`src/rtl/vga_frame_scaler.sv`:
```
// vga_frame_scaler: frame-buffer fetch and integer upscaler for the VGA output.
// Walks the source image in row-major order with incremental counters. Each
// source pixel is repeated 2^SCALE_SHIFT times in x and y inside a window on
// the active area. RGB and syncs leave aligned after RD_LAT+2 cycles.
module vga_frame_scaler #(
   parameter int          SRC_W       = 320,
   parameter int          SRC_H       = 240,
   parameter int          SCALE_SHIFT = 2,
   parameter int          H_OFFSET    = 0,
   parameter int          V_OFFSET    = 32,
   parameter int          RD_LAT      = 1,
   parameter int          ADDR_W      = 18,
   parameter logic [11:0] BORDER      = 12'h000
) (
   input  logic              clk_vga,
   input  logic              reset_n,
   input  logic [10:0]       x_loc,
   input  logic [10:0]       y_loc,
   input  logic              h_sync_in,
   input  logic              v_sync_in,
   output logic [ADDR_W-1:0] rd_addr,
   input  logic [11:0]       rd_data,
   output logic [3:0]        RED_out,
   output logic [3:0]        GREEN_out,
   output logic [3:0]        BLUE_out,
   output logic              h_sync,
   output logic              v_sync
);

   localparam int WIN_W = SRC_W << SCALE_SHIFT;
   localparam int WIN_H = SRC_H << SCALE_SHIFT;
   localparam int LAT   = RD_LAT + 2;
   localparam int SX_W  = (SRC_W > 1) ? $clog2(SRC_W) : 1;

   localparam logic [12:0]            X_LO     = 13'(H_OFFSET);
   localparam logic [12:0]            Y_LO     = 13'(V_OFFSET);
   localparam logic [11:0]            WIN_W12  = 12'(WIN_W);
   localparam logic [11:0]            WIN_H12  = 12'(WIN_H);
   localparam logic [11:0]            X_END    = 12'(H_OFFSET + WIN_W);
   localparam logic [SX_W-1:0]        SX_LAST  = SX_W'(SRC_W - 1);
   localparam logic [SX_W-1:0]        SX_ONE   = 1;
   localparam logic [SCALE_SHIFT-1:0] SUB_ONE  = 1;
   localparam logic [ADDR_W-1:0]      ROW_STEP = ADDR_W'(SRC_W);

   logic [12:0]            x_rel, y_rel;
   logic                   in_cols, in_rows, in_win, line_end;
   logic [SCALE_SHIFT-1:0] sub_x, sub_y;
   logic [SX_W-1:0]        src_x;
   logic [ADDR_W-1:0]      row_base;
   logic [LAT-1:0]         win_pipe, hs_pipe, vs_pipe;
   logic [11:0]            rgb_q;

   // Window test by subtraction: the borrow bit flags "left of / above" the
   // window, so an offset of zero needs no always-true compare.
   assign x_rel    = {2'b00, x_loc} - X_LO;
   assign y_rel    = {2'b00, y_loc} - Y_LO;
   assign in_cols  = !x_rel[12] && (x_rel[11:0] < WIN_W12);
   assign in_rows  = !y_rel[12] && (y_rel[11:0] < WIN_H12);
   assign in_win   = in_cols && in_rows;
   // The column just past the window closes the scaled line; it is never in_win.
   assign line_end = ({1'b0, x_loc} == X_END) && in_rows;

   // Horizontal walk: issue row_base+src_x, advancing src_x every 2^SCALE_SHIFT pixels.
   always_ff @(posedge clk_vga or negedge reset_n) begin
      if (!reset_n) begin
         sub_x   <= '0;
         src_x   <= '0;
         rd_addr <= '0;
      end else if (!in_cols) begin
         sub_x <= '0;
         src_x <= '0;
      end else if (in_win) begin
         rd_addr <= row_base + ADDR_W'(src_x);
         sub_x   <= sub_x + SUB_ONE;
         if (sub_x == '1)
            src_x <= (src_x == SX_LAST) ? '0 : src_x + SX_ONE;
      end
   end

   // Vertical walk: step row_base by one source row every 2^SCALE_SHIFT lines;
   // any row outside the window (incl. vertical blanking) rewinds to the top.
   always_ff @(posedge clk_vga or negedge reset_n) begin
      if (!reset_n) begin
         sub_y    <= '0;
         row_base <= '0;
      end else if (!in_rows) begin
         sub_y    <= '0;
         row_base <= '0;
      end else if (line_end) begin
         sub_y <= sub_y + SUB_ONE;
         if (sub_y == '1)
            row_base <= row_base + ROW_STEP;
      end
   end

   // Delay line carrying window flag and syncs alongside the BRAM fetch.
   always_ff @(posedge clk_vga or negedge reset_n) begin
      if (!reset_n) begin
         win_pipe <= '0;
         hs_pipe  <= '0;
         vs_pipe  <= '0;
      end else begin
         win_pipe <= {win_pipe[LAT-2:0], in_win};
         hs_pipe  <= {hs_pipe[LAT-2:0], h_sync_in};
         vs_pipe  <= {vs_pipe[LAT-2:0], v_sync_in};
      end
   end

   // Output colour: BRAM pixel when the matching window flag arrives, else border.
   always_ff @(posedge clk_vga or negedge reset_n) begin
      if (!reset_n)
         rgb_q <= '0;
      else
         rgb_q <= win_pipe[RD_LAT] ? rd_data : BORDER;
   end

   assign RED_out   = rgb_q[11:8];
   assign GREEN_out = rgb_q[7:4];
   assign BLUE_out  = rgb_q[3:0];
   assign h_sync    = hs_pipe[LAT-1];
   assign v_sync    = vs_pipe[LAT-1];

endmodule
```
`config.mk`:
```
export PLATFORM = ihp-sg13g2
export DESIGN_NAME = vga_frame_scaler
export DESIGN_NICKNAME = d
export VERILOG_FILES = /design/src/rtl/vga_frame_scaler.sv
export SDC_FILE = /design/constraint.sdc
export NUM_CORES = 1
export LEC_CHECK = 0
export BUFFER_PORTS_ARGS = -buffer_cell sg13g2_buf_2
export CORE_UTILIZATION = 50
export DETAILED_ROUTE_END_ITERATION = 16
export PLACE_DENSITY = 0.76
export SLEW_MARGIN = 20
export SYNTH_ARGS = -nofsm -noshare
export SYNTH_HDL_FRONTEND = slang
export SYNTH_SLANG_ARGS = --single-unit
```
`constraint.sdc`:
```
create_clock -name clk_vga -period 1.4 [get_ports clk_vga]
set_input_delay 0.07 -clock clk_vga [delete_from_list [all_inputs] [get_ports clk_vga]]
set_output_delay 0.07 -clock clk_vga [all_outputs]
set_load 0.03 [all_outputs]
```
* After elaboration in Yosys (flattened, before gate mapping) *
Cells that the tools add are included.

word-level totals
  flip-flop bits (word level) = 69
  output and inout bits = 32
  input port bits = 38
  word-level logic and storage cells = 44

operators by class
  $add $sub $neg = 6
  eq/ne operators = 8
  reductions and logical operators = 7
  magnitude comparators = 2
  muxes and demuxes = 12

operators with widths
  cell                     count
  $mux W18                 3
  $mux W9                  4
  $add A18 B9 Y18          1
  $add A18 B9 Y18 const B  1
  $lt A12 B10 Y1 const B   1
  $mux W12                 1
  $sub A11 B6 Y12 const B  1
  $eq A11 B11 Y1 const B   1
  $lt A11 B11 Y1 const B   1
  $add A9 B1 Y9 const B    1
  $eq A9 B9 Y1 const B     1
  $mux W2                  4
  $ne A2 B1 Y1 const B     3
  $reduce_and A2 Y1        3
  $add A2 B1 Y2 const B    2
  $eq A2 B2 Y1 const B     2
  $logic_and A1 B1 Y1      3
  $ne A2 B2 Y1 const B     1
  $logic_not A1 Y1         1

* Logic depth before layout (Yosys ltp) *
Gate-level depths: netlist of the first run.

  depth after elaboration = 6
  gate-level depth with buffers = 6
  mapped depth without buffers = 5

* Worst setup path before layout of the first run *
OpenSTA, ideal clock, no wires.

  path kind = register to register
  from = reg sub_y[0]
  to = reg row_base[12]
  data arrival time = 0.894 ns
  path buffers = 1
  stages on the path, launching flop included = 7
  clock period less this slack = 1.018 ns
  setup slack = 0.382 ns
  cell sequence = dfrbpq_1 > and2_1 > nand4_1 > buf_2 > nor4_1 > xnor2_1 > nor2_1

on the way
  cells in the longest elaborated chain, start to end = 3

ends and longest elaborated chain
  item                                line  source
  start: declaration                  47    logic [SCALE_SHIFT-1:0] sub_x, sub_y;
  start signal: assignment            90    sub_y <= sub_y + SUB_ONE;
  $eq A2 B2 Y1                        91    if (sub_y == '1)
  $ne A2 B1 Y1 (no source line)       --
  $reduce_and A2 Y1 (no source line)  --
  end signal: assignment              92    row_base <= row_base + ROW_STEP;
  end: declaration                    49    logic [ADDR_W-1:0] row_base;

No other way between the ends.
A chain may end at the register's enable or synchronous reset.

* Final worst setup path of the first run *
  from = reg src_x[7]
  to = reg rd_addr[10]

on the way
  cells in the longest elaborated chain, start to end = 1

ends and longest elaborated chain
  item                      line  source
  start: declaration        48    logic [SX_W-1:0] src_x;
  start signal: assignment  76    src_x <= (src_x == SX_LAST) ? '0 : src_x + SX_ONE;
  $add A18 B9 Y18           73    rd_addr <= row_base + ADDR_W'(src_x);
  end signal: assignment    73
  end: declaration          21    output logic [ADDR_W-1:0] rd_addr,

No other way between the ends.

==> results of run 1 <==
[critical path: stages (launching register included)]
cell	delay (ps)
dfrbpq_1	240
or2_1	150
a221oi_1	180
buf_1	200
nor3_1	80
xnor2_1	110
a21oi_1	80
[area by class of cell]
cell class / instances / area [um2] / share of cell area (%)
timing repair buffer: 108 / 1040 / 16.1
clock buffer: 17 / 392 / 6.06
multi-input combinational: 181 / 1920 / 29.7
inverter: 4 / 21.8 / 0.337
clock inverter: 1 / 5.44 / 0.0842
sequential: 63 / 3090 / 47.7
[power groups by stage]
stage                     Combinational (mW)  Clock [mW]  Sequential [mW]
after floorplan                       0.0847           0             2.63
after global placement                 0.258           0             2.58
after detailed placement               0.264           0             2.58
after CTS                              0.292        1.36             2.56
after global routing                   0.315        1.45             2.56
final                                  0.289        1.34             2.56
[path summary, 6_finish.rpt]
| kind | startpoint | end | slack [ps] | cells after the start |
|---|---|---|---|---|
| worst max-delay path | src_x[7] | rd_addr[10] | 240 | 6 |
| worst min-delay path | x_loc[10] | src_x[8] | 30 | 3 |
| worst max register to register | src_x[7] | rd_addr[10] | 240 | 6 |
| worst min register to register | vs_pipe[1] | vs_pipe[2] | 200 | 0 |
| max in group asynchronous | reset_n | rd_addr[2] | 590 | 4 |
| min in group asynchronous | reset_n | sub_y[1] | 300 | 2 |
[registers in the layout, indices dropped and copies added, names as in the netlist]
signal / flops
vs_pipe: 3
rd_addr: 18
src_x: 9
row_base: 12
sub_x: 2
rgb_q: 12
sub_y: 2
hs_pipe: 3
win_pipe: 2
[metal layers]
metal   GRT usage (%)  up-vias
Metal3           10.4       38
Metal1              -     1163
Metal4         0.0507        2
Metal2           19.5      938
Metal5              0        -
[synth_stat cells (4+ instances only)]
| cell type | n | area (um2) |
|---|---|---|
| buf_2 | 4 | 36.3 |
| inv_1 | 4 | 21.8 |
| nand3_1 | 8 | 72.6 |
| nor2b_1 | 5 | 45.4 |
| nor2_1 | 40 | 290 |
| xnor2_1 | 29 | 421 |
| nor4_1 | 9 | 98.0 |
| a21oi_1 | 12 | 109 |
| xor2_1 | 8 | 116 |
| and2_1 | 19 | 172 |
| nand4_1 | 6 | 65.3 |
| mux2_1 | 8 | 145 |
| buf_1 | 4 | 29.0 |
| nand2_1 | 6 | 43.5 |
| nor3_1 | 14 | 127 |
| dfrbpq_1 | 63 | 3090 |
| and4_1 | 4 | 58.1 |
[kinds of logic (layout without fill, tap and decap cells)]
group,after synthesis,count (layout),synth area share [%]
compound gates,19,19,3.77
mux,8,8,2.82
buf+inv,15,130,2.71
flops,63,63,60.0
simple gates,117,117,20.3
xor+xnor,37,37,10.4
[per-stage QoR]
step / hold slack [ps] / instance area [um2] / total power [mW]
after floorplan: 102 / 5150 / 2.71
after global placement: 161 / 5830 / 2.83
after detailed placement: 161 / 5830 / 2.84
after CTS: 25.3 / 6470 / 4.21
after global routing: 41.9 / 6470 / 4.33
final: 29.7 / 6470 / 4.19
==> run summary, run 1 <==
==================================================================================================
Switching part of the total                                                                  16.2%
Number of core rows                                                                             26
Number of register bits inferred by synthesis                                                   63
Diodes inserted                                                                                  0
Number of detailed-routing iterations run before antenna repair                                  4
Global-route wire length before repair                                                    14500 um
DP Wirelength                                                                              6620 um
Power density cells                                                                     648 nW/um2
Area of the mapped netlist                                                                5150 um2
Routability Congestion                                                                       0.534
Total routing usage reported by global routing                                               7.21%
Part of the cycle the worst path needs                                                       83.2%
Total wirelength of the detailed-routed design                                             9120 um
Slew of the pin with the lowest slew margin                                                 239 ps
Post-CTS sizing                                                                                  0
DP Cell Count                                                                                  341
Clock power frac                                                                             32.1%
CP Capture Type                                                                           register
Hold bufs inserted after CTS                                                                    15
Maximum frequency from static timing analysis                                            0.859 GHz
Total number of clock tree sinks                                                                63
Class of the worst hold path                                                                in2reg
Fillcell total                                                                                 443
Leakage Power                                                                               264 nW
I/O pin count                                                                                   70
Number of nets still failing antenna checks after routing                                        0
Internal power                                                                             3.51 mW
Effective utilization at floorplan                                                           52.0%
Insertion delay of the later-clocked pin in the worst-skew pair                             330 ps
Count of final max-slew check failures                                                           0
Setup repair after global routing missed its margin                                             no
Buffers on Ports                                                                                64
Sequential-to-total area share from yosys stat                                               60.0%
Congestion Overflow GR                                                                           0
Clk root buf                                                                                 buf_4
Highest-count cells in the layout ignoring fill and taps                              buf_2, dfrbpq_1, nor2_1
CTS Buf Count                                                                                   17
Clock transition time at the flip-flop clock pins of the worst setup and hold paths          30 ps
Detailed-routing wirelength on Metal2                                                      5200 um
Worst endpoint required time                                                               1600 ps
Initial antenna violation count                                                                  0
Avg Cell Area, Syn                                                                        19.9 um2
Total die area                                                                           18600 um2
Synthesis-to-finish area growth                                                              25.7%
Synth Net Count                                                                                297
DIE HEIGHT                                                                                  136 um
Average vias per placed instance                                                              5.72
Primary flip-flop cell chosen by synthesis mapping                                        dfrbpq_1
Combinational group share of total power                                                      6.9%
Remaining design rule violation count                                                            0
CP Max Fanout                                                                                    8
Pins over their fanout limit                                                                     1
Final core occ                                                                               65.3%
Number of distinct library cells after synthesis                                                26
Most common cell after layout, fill and taps aside                                           buf_2
Worst vdd rail ir drop                                                                     3150 uV
Number of endpoints failing setup at the final stage                                             0
Worst relative slew slack                                                                    90.5%
Total number of vias                                                                          2141
Highest metal used                                                                          Metal5
WL Metal3                                                                                  3770 um
Post-place setup slack                                                                      163 ps
CTS max path bufs                                                                                2
Kind of start point of the critical path                                                  register
Crit path kind                                                                             reg2reg
Final Hold Viols                                                                                 0
Post-CTS setup buffers                                                                           0
Count of mapped cells out of synthesis                                                         259
H-tree Lvls                                                                                      4
DIE WIDTH                                                                                   136 um
Proportion of layout cells with a drive suffix above 1                                       22.7%
Worst clock skew on the final layout                                                       1.85 ps
Count of max-cap constraint violations                                                           0
CTS tree                                                                                     built
Violated checks                                                                       max-fanout violations
Area of the placeable core                                                                9910 um2
P_sw                                                                                        679 uW
Pin count of the biggest net entering global routing                                            17
Outcome                                                                               complete, but fails checks
Number of DRC markers after the initial detailed-route iteration                                98
Total of warnings raised by yosys                                                                1
Number of well-tap cells placed                                                                  0
Number of global-route vias before repair                                                     2223
Arrival time of the worst setup path                                                       1370 ps
Average wire length per cell after detail routing                                          24.4 um
Setup WS post-layout                                                                        236 ps
# nets final                                                                                   413
Finished Layout Cells                                                                          374
Final total negative setup slack                                                              0 ps
Portion of total power attributed to sequential cells                                        61.0%
Metal4 WL post-DR                                                                           144 um
Shortest period the worst path allows                                                      1160 ps
==================================================================================================
Note: power is estimated with default switching activity, not from simulation.
==> inputs of run 2 (changes only) <==
--- a/config.mk
+++ b/config.mk
@@ -5,6 +5,7 @@
 export SDC_FILE = /design/constraint.sdc
 export NUM_CORES = 1
 export LEC_CHECK = 0
+export ABC_AREA = 1
 export BUFFER_PORTS_ARGS = -buffer_cell sg13g2_buf_2
 export CORE_UTILIZATION = 50
 export DETAILED_ROUTE_END_ITERATION = 16
==> constraint.sdc (replaced) <==
create_clock -name clk_vga -period 1.2 [get_ports clk_vga]
set_input_delay 0.06 -clock clk_vga [delete_from_list [all_inputs] [get_ports clk_vga]]
set_output_delay 0.06 -clock clk_vga [all_outputs]
set_load 0.03 [all_outputs]
==> run summary, run 2 <==
==================================================================================================
R2r setup slk                                                                               130 ps
Number of flip-flops in the largest register                                                    18
Sequential-to-total area share from yosys stat                                               56.9%
Cell depth of the worst flop-to-flop path                                                       10
Global-route wire length before repair                                                    15800 um
Slew of the pin with the lowest slew margin                                                 222 ps
Initial antenna violation count                                                                  0
Area of the mapped netlist                                                                5420 um2
Highest-count cells in the layout ignoring fill and taps                              nand2_1, buf_2, dfrbpq_1
Count of max-cap constraint violations                                                           0
CTS tree                                                                                     built
Pins over their fanout limit                                                                     1
Arrival time of the worst setup path                                                       1280 ps
Most common cell after layout, fill and taps aside                                         nand2_1
CTS max path bufs                                                                                2
Library cell with the largest summed area after synthesis                                 dfrbpq_1
Number of detailed-routing iterations run before antenna repair                                  4
Average vias per placed instance                                                              5.41
Class of the worst hold path                                                                in2reg
Number of DRC markers after the initial detailed-route iteration                               126
Post-CTS sizing                                                                                  0
Commonest cells in the synthesized netlist                                            nand2_1, dfrbpq_1, inv_1
Count of final max-slew check failures                                                           0
Crit path kind                                                                             reg2reg
H-tree Lvls                                                                                      4
Count of mapped cells out of synthesis                                                         334
Synth Net Count                                                                                372
Number of global-route vias before repair                                                     2535
Leading cell types by total area after synthesis                                      dfrbpq_1, nand2_1, nor2_1
Congestion Overflow GR                                                                           0
Portion of total power attributed to sequential cells                                        60.5%
Outcome                                                                               complete, but fails checks
Number of distinct library cells after synthesis                                                29
Buffers on Ports                                                                                64
CP Max Fanout                                                                                    5
Worst relative slew slack                                                                    91.2%
Detailed-routing wirelength on Metal2                                                      5490 um
Power density cells                                                                     737 nW/um2
Effective utilization at floorplan                                                           51.2%
WL Metal3                                                                                  4200 um
Final Hold Viols                                                                                 0
Average wire length per cell after detail routing                                          21.5 um
Avg Cell Area, Syn                                                                        16.2 um2
Clk root buf                                                                                 buf_4
Total number of vias                                                                          2495
Violated checks                                                                       max-fanout violations
Diodes inserted                                                                                  0
Proportion of layout cells with a drive suffix above 1                                       27.5%
Total routing usage reported by global routing                                               7.24%
CP Capture Type                                                                           register
Total of warnings raised by yosys                                                                1
Total power of the final layout                                                            5.11 mW
Area of the placeable core                                                               10600 um2
Clock transition time at the flip-flop clock pins of the worst setup and hold paths          30 ps
Number of nets still failing antenna checks after routing                                        0
Routability Congestion                                                                       0.511
DP Wirelength                                                                              7200 um
Post-placement cell area                                                                  6160 um2
Synthesis-to-finish area growth                                                              27.9%
Total die area                                                                           19400 um2
Kind of start point of the critical path                                                  register
Worst endpoint required time                                                               1420 ps
DIE HEIGHT                                                                                  139 um
CP Capture Point                                                                      row_base[17]
Number of core rows                                                                             27
Total wirelength of the detailed-routed design                                             9910 um
Number of well-tap cells placed                                                                  0
Number of register bits inferred by synthesis                                                   63
Insertion delay of the later-clocked pin in the worst-skew pair                             330 ps
Worst clock skew on the final layout                                                       7.06 ps
Primary flip-flop cell chosen by synthesis mapping                                        dfrbpq_1
DIE WIDTH                                                                                   139 um
Worst vdd rail ir drop                                                                    10000 uV
Pin count of the biggest net entering global routing                                            17
FF-to-FF Start                                                                         row_base[6]
Number of endpoints failing setup at the final stage                                             0
Critical R2R Capture                                                                  row_base[17]
Shortest period the worst path allows                                                      1070 ps
Part of the cycle the worst path needs                                                       88.9%
CTS Buf Count                                                                                   17
Fillcell total                                                                                 513
Clock power frac                                                                             30.7%
Setup repair after global routing missed its margin                                             no
Combinational group share of total power                                                      8.8%
Share of Yosys cell area claimed by the top area cell type                                   56.9%
I/O pin count                                                                                   70
Final total negative setup slack                                                              0 ps
Metal4 WL post-DR                                                                           217 um
Maximum frequency from static timing analysis                                            0.937 GHz
Register with the most flip-flops                                                          rd_addr
Count leader, synth                                                                        nand2_1
CP startpoint                                                                          row_base[6]
Registers with the highest flip-flop counts                                           rd_addr (18), rgb_q (12), row_base (12)
P_sw                                                                                        887 uW
Leakage Power                                                                               279 nW
# nets final                                                                                   500
Layout Cell Area excl Fill                                                                6930 um2
Total number of clock tree sinks                                                                63
Internal power                                                                             4.22 mW
Switching part of the total                                                                  17.4%
Remaining design rule violation count                                                            0
==================================================================================================
run 2: cell types whose count changed in the layout (fill, tap and decap cells not counted), moves of 11 or more:
| cell | before | now |
|---|---|---|
| and2_1 | 19 | 0 |
| inv_1 | 5 | 41 |
| nand2_1 | 6 | 73 |
| nand2_2 | 0 | 11 |
| nand3_1 | 8 | 24 |
| o21ai_1 | 2 | 16 |
| xnor2_1 | 29 | 7 |
run 2: critical path, cell delays in order (launching register included):
cell	delay (ps)
dfrbpq_1	240
nand2_2	80
nand2_2	50
nand3_1	90
buf_4	110
inv_2	40
nand2_2	80
nor2_2	80
nand3_1	100
nand2_2	60
nor2_2	30
run 2: logic make-up after synthesis:
logic type	share of synthesized area [%]
buffers and inverters	6.19
xor gates and xnor gates	2.14
muxes	0.670
DFF	56.9
and+or+nand+nor	25.9
AOI/OAI and AO/OA	8.10
run 2: cell type report:
type,instances,area [um2],share of cell area (%)
clock buffers,17,392,5.66
clock inverters,1,5.44,0.0786
inverters,45,258,3.72
multi-input cells,221,2000,28.8
flip-flops and latches,63,3090,44.5
repair buffers,114,1190,17.2
run 2: worst min path at each step:
stage	startpoint	endpoint	slack, ps	cells after the start
3_3_place_gp	v_sync_in	vs_pipe[0]	150	1
2_1_floorplan	h_sync_in	hs_pipe[0]	90	0
5_1_grt	y_loc[10]	win_pipe[0]	30	5
4_1_cts	y_loc[10]	win_pipe[0]	30	5
3_5_place_dp	v_sync_in	vs_pipe[0]	150	1
6_report	y_loc[10]	win_pipe[0]	40	5
run 2: through the flow:
stage / utilization [%] / hold WS, ps / std cells / worst slack, ps
6_report: 65.5 / 37.3 / 461 / 133
2_1_floorplan: - / 92.2 / 334 / 219
5_1_grt: 65.5 / 28.3 / 461 / 21.0
3_3_place_gp: 58.2 / 151 / 420 / 142
4_1_cts: 64.9 / 30.9 / 457 / 50.1
3_5_place_dp: 58.2 / 152 / 420 / 92.4
run 2: power groups by stage:
stage	clock network [mW]	registers [mW]	logic, mW
final	1.57	3.09	0.450
after global routing	1.67	3.10	0.491
after CTS	1.59	3.09	0.451
after detailed placement	0	3.11	0.416
after global placement	0	3.11	0.408
after floorplan	0	3.18	0.153
run 2: timing repair:
action,in CTS,in global routing
hold buffers,19,0
endpoints found under the hold margin,20,0
endpoints found under the setup margin,0,5
setup buffers,0,4
run 2: routing by layer:
layer   vias to the layer above  track usage (%)  part of all wire, %
Metal2                     1090             19.2                   55
Metal4                        0            0.169                  2.2
Metal1                     1369                -                    -
Metal3                       36             10.7                   42
Metal5                        -                0                    0
==> inputs of run 3 (changes only) <==
--- a/config.mk
+++ b/config.mk
@@ -5,7 +5,6 @@
 export SDC_FILE = /design/constraint.sdc
 export NUM_CORES = 1
 export LEC_CHECK = 0
-export ABC_AREA = 1
 export BUFFER_PORTS_ARGS = -buffer_cell sg13g2_buf_2
 export CORE_UTILIZATION = 50
 export DETAILED_ROUTE_END_ITERATION = 16
==> run summary, run 3 (same netlist as run 1, synthesis figures left out) <==
==================================================================================================
Congestion Overflow GR                                                                           0
Leakage Power                                                                               258 nW
Final total negative setup slack                                                              0 ps
Average wire length per cell after detail routing                                          24.8 um
CP Capture Type                                                                           register
Worst relative slew slack                                                                    90.0%
Clock transition time at the flip-flop clock pins of the worst setup and hold paths          30 ps
Clk root buf                                                                                 buf_4
Number of flip-flops in the largest register                                                    18
Most common cell after layout, fill and taps aside                                           buf_2
H-tree Lvls                                                                                      4
Highest-utilization routing layer at the global route stage                                 Metal2
Crit path largest cell delay                                                                240 ps
Insertion delay of the later-clocked pin in the worst-skew pair                             330 ps
Worst endpoint required time                                                               1410 ps
Outcome                                                                               complete, but fails checks
DIE HEIGHT                                                                                  136 um
Total number of clock tree sinks                                                                63
Global-route wire length before repair                                                    15000 um
Violated checks                                                                       max-fanout violations
CP Max Fanout                                                                                    8
Shortest period the worst path allows                                                      1110 ps
Worst clock skew on the final layout                                                       2.98 ps
Pin count of the biggest net entering global routing                                            17
Number of endpoints failing setup at the final stage                                             0
DIE WIDTH                                                                                   136 um
Class of the worst hold path                                                                in2reg
GRT Metal3 Usage                                                                             10.5%
Total power of the final layout                                                            4.92 mW
Post-place setup slack                                                                     25.9 ps
CTS Buf Count                                                                                   17
Number of DRC markers after the initial detailed-route iteration                               119
# nets final                                                                                   421
Register with the most flip-flops                                                          rd_addr
Buffers on Ports                                                                                64
Worst vdd rail ir drop                                                                     5410 uV
Area of the placeable core                                                                9910 um2
Slew of the pin with the lowest slew margin                                                 250 ps
Area of combinational cells with multiple inputs                                          1920 um2
Proportion of layout cells with a drive suffix above 1                                       23.3%
DP Wirelength                                                                              6650 um
I/O pin count                                                                                   70
Slowest-stage cell, CP                                                                    dfrbpq_1
Initial antenna violation count                                                                  0
Arrival time of the worst setup path                                                       1310 ps
Power density cells                                                                     749 nW/um2
Effective utilization at floorplan                                                           52.0%
Synthesis-to-finish area growth                                                              27.6%
Number of well-tap cells placed                                                                  0
Worst path top cell family by delay                                                   simple AND/OR/NAND/NOR gates
Pins over their fanout limit                                                                     1
Part of the cycle the worst path needs                                                       92.3%
Total number of vias                                                                          2238
Number of global-route vias before repair                                                     2354
Final Hold Viols                                                                                 0
Total die area                                                                           18600 um2
Total wirelength of the detailed-routed design                                             9480 um
Diodes inserted                                                                                  0
Setup WS post-layout                                                                       92.8 ps
Count of max-cap constraint violations                                                           0
Number of core rows                                                                             26
Registers with the highest flip-flop counts                                           rd_addr (18), rgb_q (12), row_base (12)
Kind of start point of the critical path                                                  register
Crit path kind                                                                             reg2reg
Routability Congestion                                                                       0.531
Average vias per placed instance                                                              5.86
CTS max path bufs                                                                                2
Count of final max-slew check failures                                                           0
Setup repair after global routing missed its margin                                            yes
Number of buffers and inverters on the critical path                                             1
Number of detailed-routing iterations run before antenna repair                                  5
Fillcell total                                                                                 450
Metal2 layer usage reported by global route                                                  20.4%
Area occupied by registers                                                                3090 um2
Total routing usage reported by global routing                                               7.45%
Highest-count cells in the layout ignoring fill and taps                              buf_2, dfrbpq_1, nor2_1
Ordered list of cells on the worst path                                               and2_1, a221oi_1, buf_2, nor3_1, xnor2_1, a21oi_1
CTS tree                                                                                     built
Global Route Metal4 Usage                                                                       0%
Remaining design rule violation count                                                            0
Number of nets still failing antenna checks after routing                                        0
Maximum frequency from static timing analysis                                            0.903 GHz
==================================================================================================
run 3: changes by cell type in the layout (fill, tap and decap cells not counted), sizes merged, moves of 5 or more:
| cell | previous run | this run |
|---|---|---|
| a21oi | 25 | 12 |
| nand2b | 7 | 0 |
| inv | 46 | 5 |
| xor2 | 1 | 8 |
| nor3 | 8 | 14 |
| nand3 | 24 | 8 |
| buf | 112 | 118 |
| mux2 | 2 | 8 |
| nor4 | 0 | 9 |
| and2 | 0 | 19 |
| xnor2 | 7 | 29 |
| nand2 | 84 | 6 |
| o21ai | 16 | 2 |
| nor2b | 1 | 6 |
run 3: repair_timing:
action / CTS / global route
endpoints found under the hold margin: 15 / 0
setup buffers: 0 / 0
hold buffers: 15 / 0
resized for setup: 0 / 2
setup endpoints to repair: 0 / 11
run 3: final cells by class:
cell class / count / area share (%)
flip-flops and latches: 63 / 47.0
multi-input cells: 181 / 29.3
repair buffers: 116 / 17.4
clock buffers: 17 / 5.97
inverters: 4 / 0.331
clock inverters: 1 / 0.0829
run 3: final timing paths:
kind,start,to,slack [ps],cells past startpoint
worst max-delay path,row_base[6],rd_addr[10],90,6
worst min-delay path,x_loc[10],src_x[6],20,3
worst max register to register,row_base[6],rd_addr[10],90,6
worst min register to register,win_pipe[0],win_pipe[1],190,0
max in group asynchronous,reset_n,rgb_q[6],460,4
min in group asynchronous,reset_n,src_x[7],300,2
run 3: metal layers:
layer / wire length, um / share of wire, %
Metal2: 5390 / 57
Metal5: 0 / 0
Metal3: 3930 / 41
Metal4: 155 / 1.6
run 3: power by group:
group          internal, mW  switching [mW]
Clock                  1.00           0.580
Combinational         0.156           0.199
Sequential             2.95          0.0330
Total                  4.11           0.812
run 3: per-stage QoR:
step	hold WS, ps	cell area (um2)	std cells	util [%]
4_1_cts	12.7	6560	382	66.3
3_5_place_dp	151	5920	349	59.8
6_report	19.9	6570	382	66.3
3_3_place_gp	152	5920	349	59.8
2_1_floorplan	92.2	5150	259	-
5_1_grt	29.8	6570	382	66.3
run 3: worst min-delay path, cell delays in order:
cell and delay (ps):
buf_2 70, nor2b_1 110, a21oi_1 50
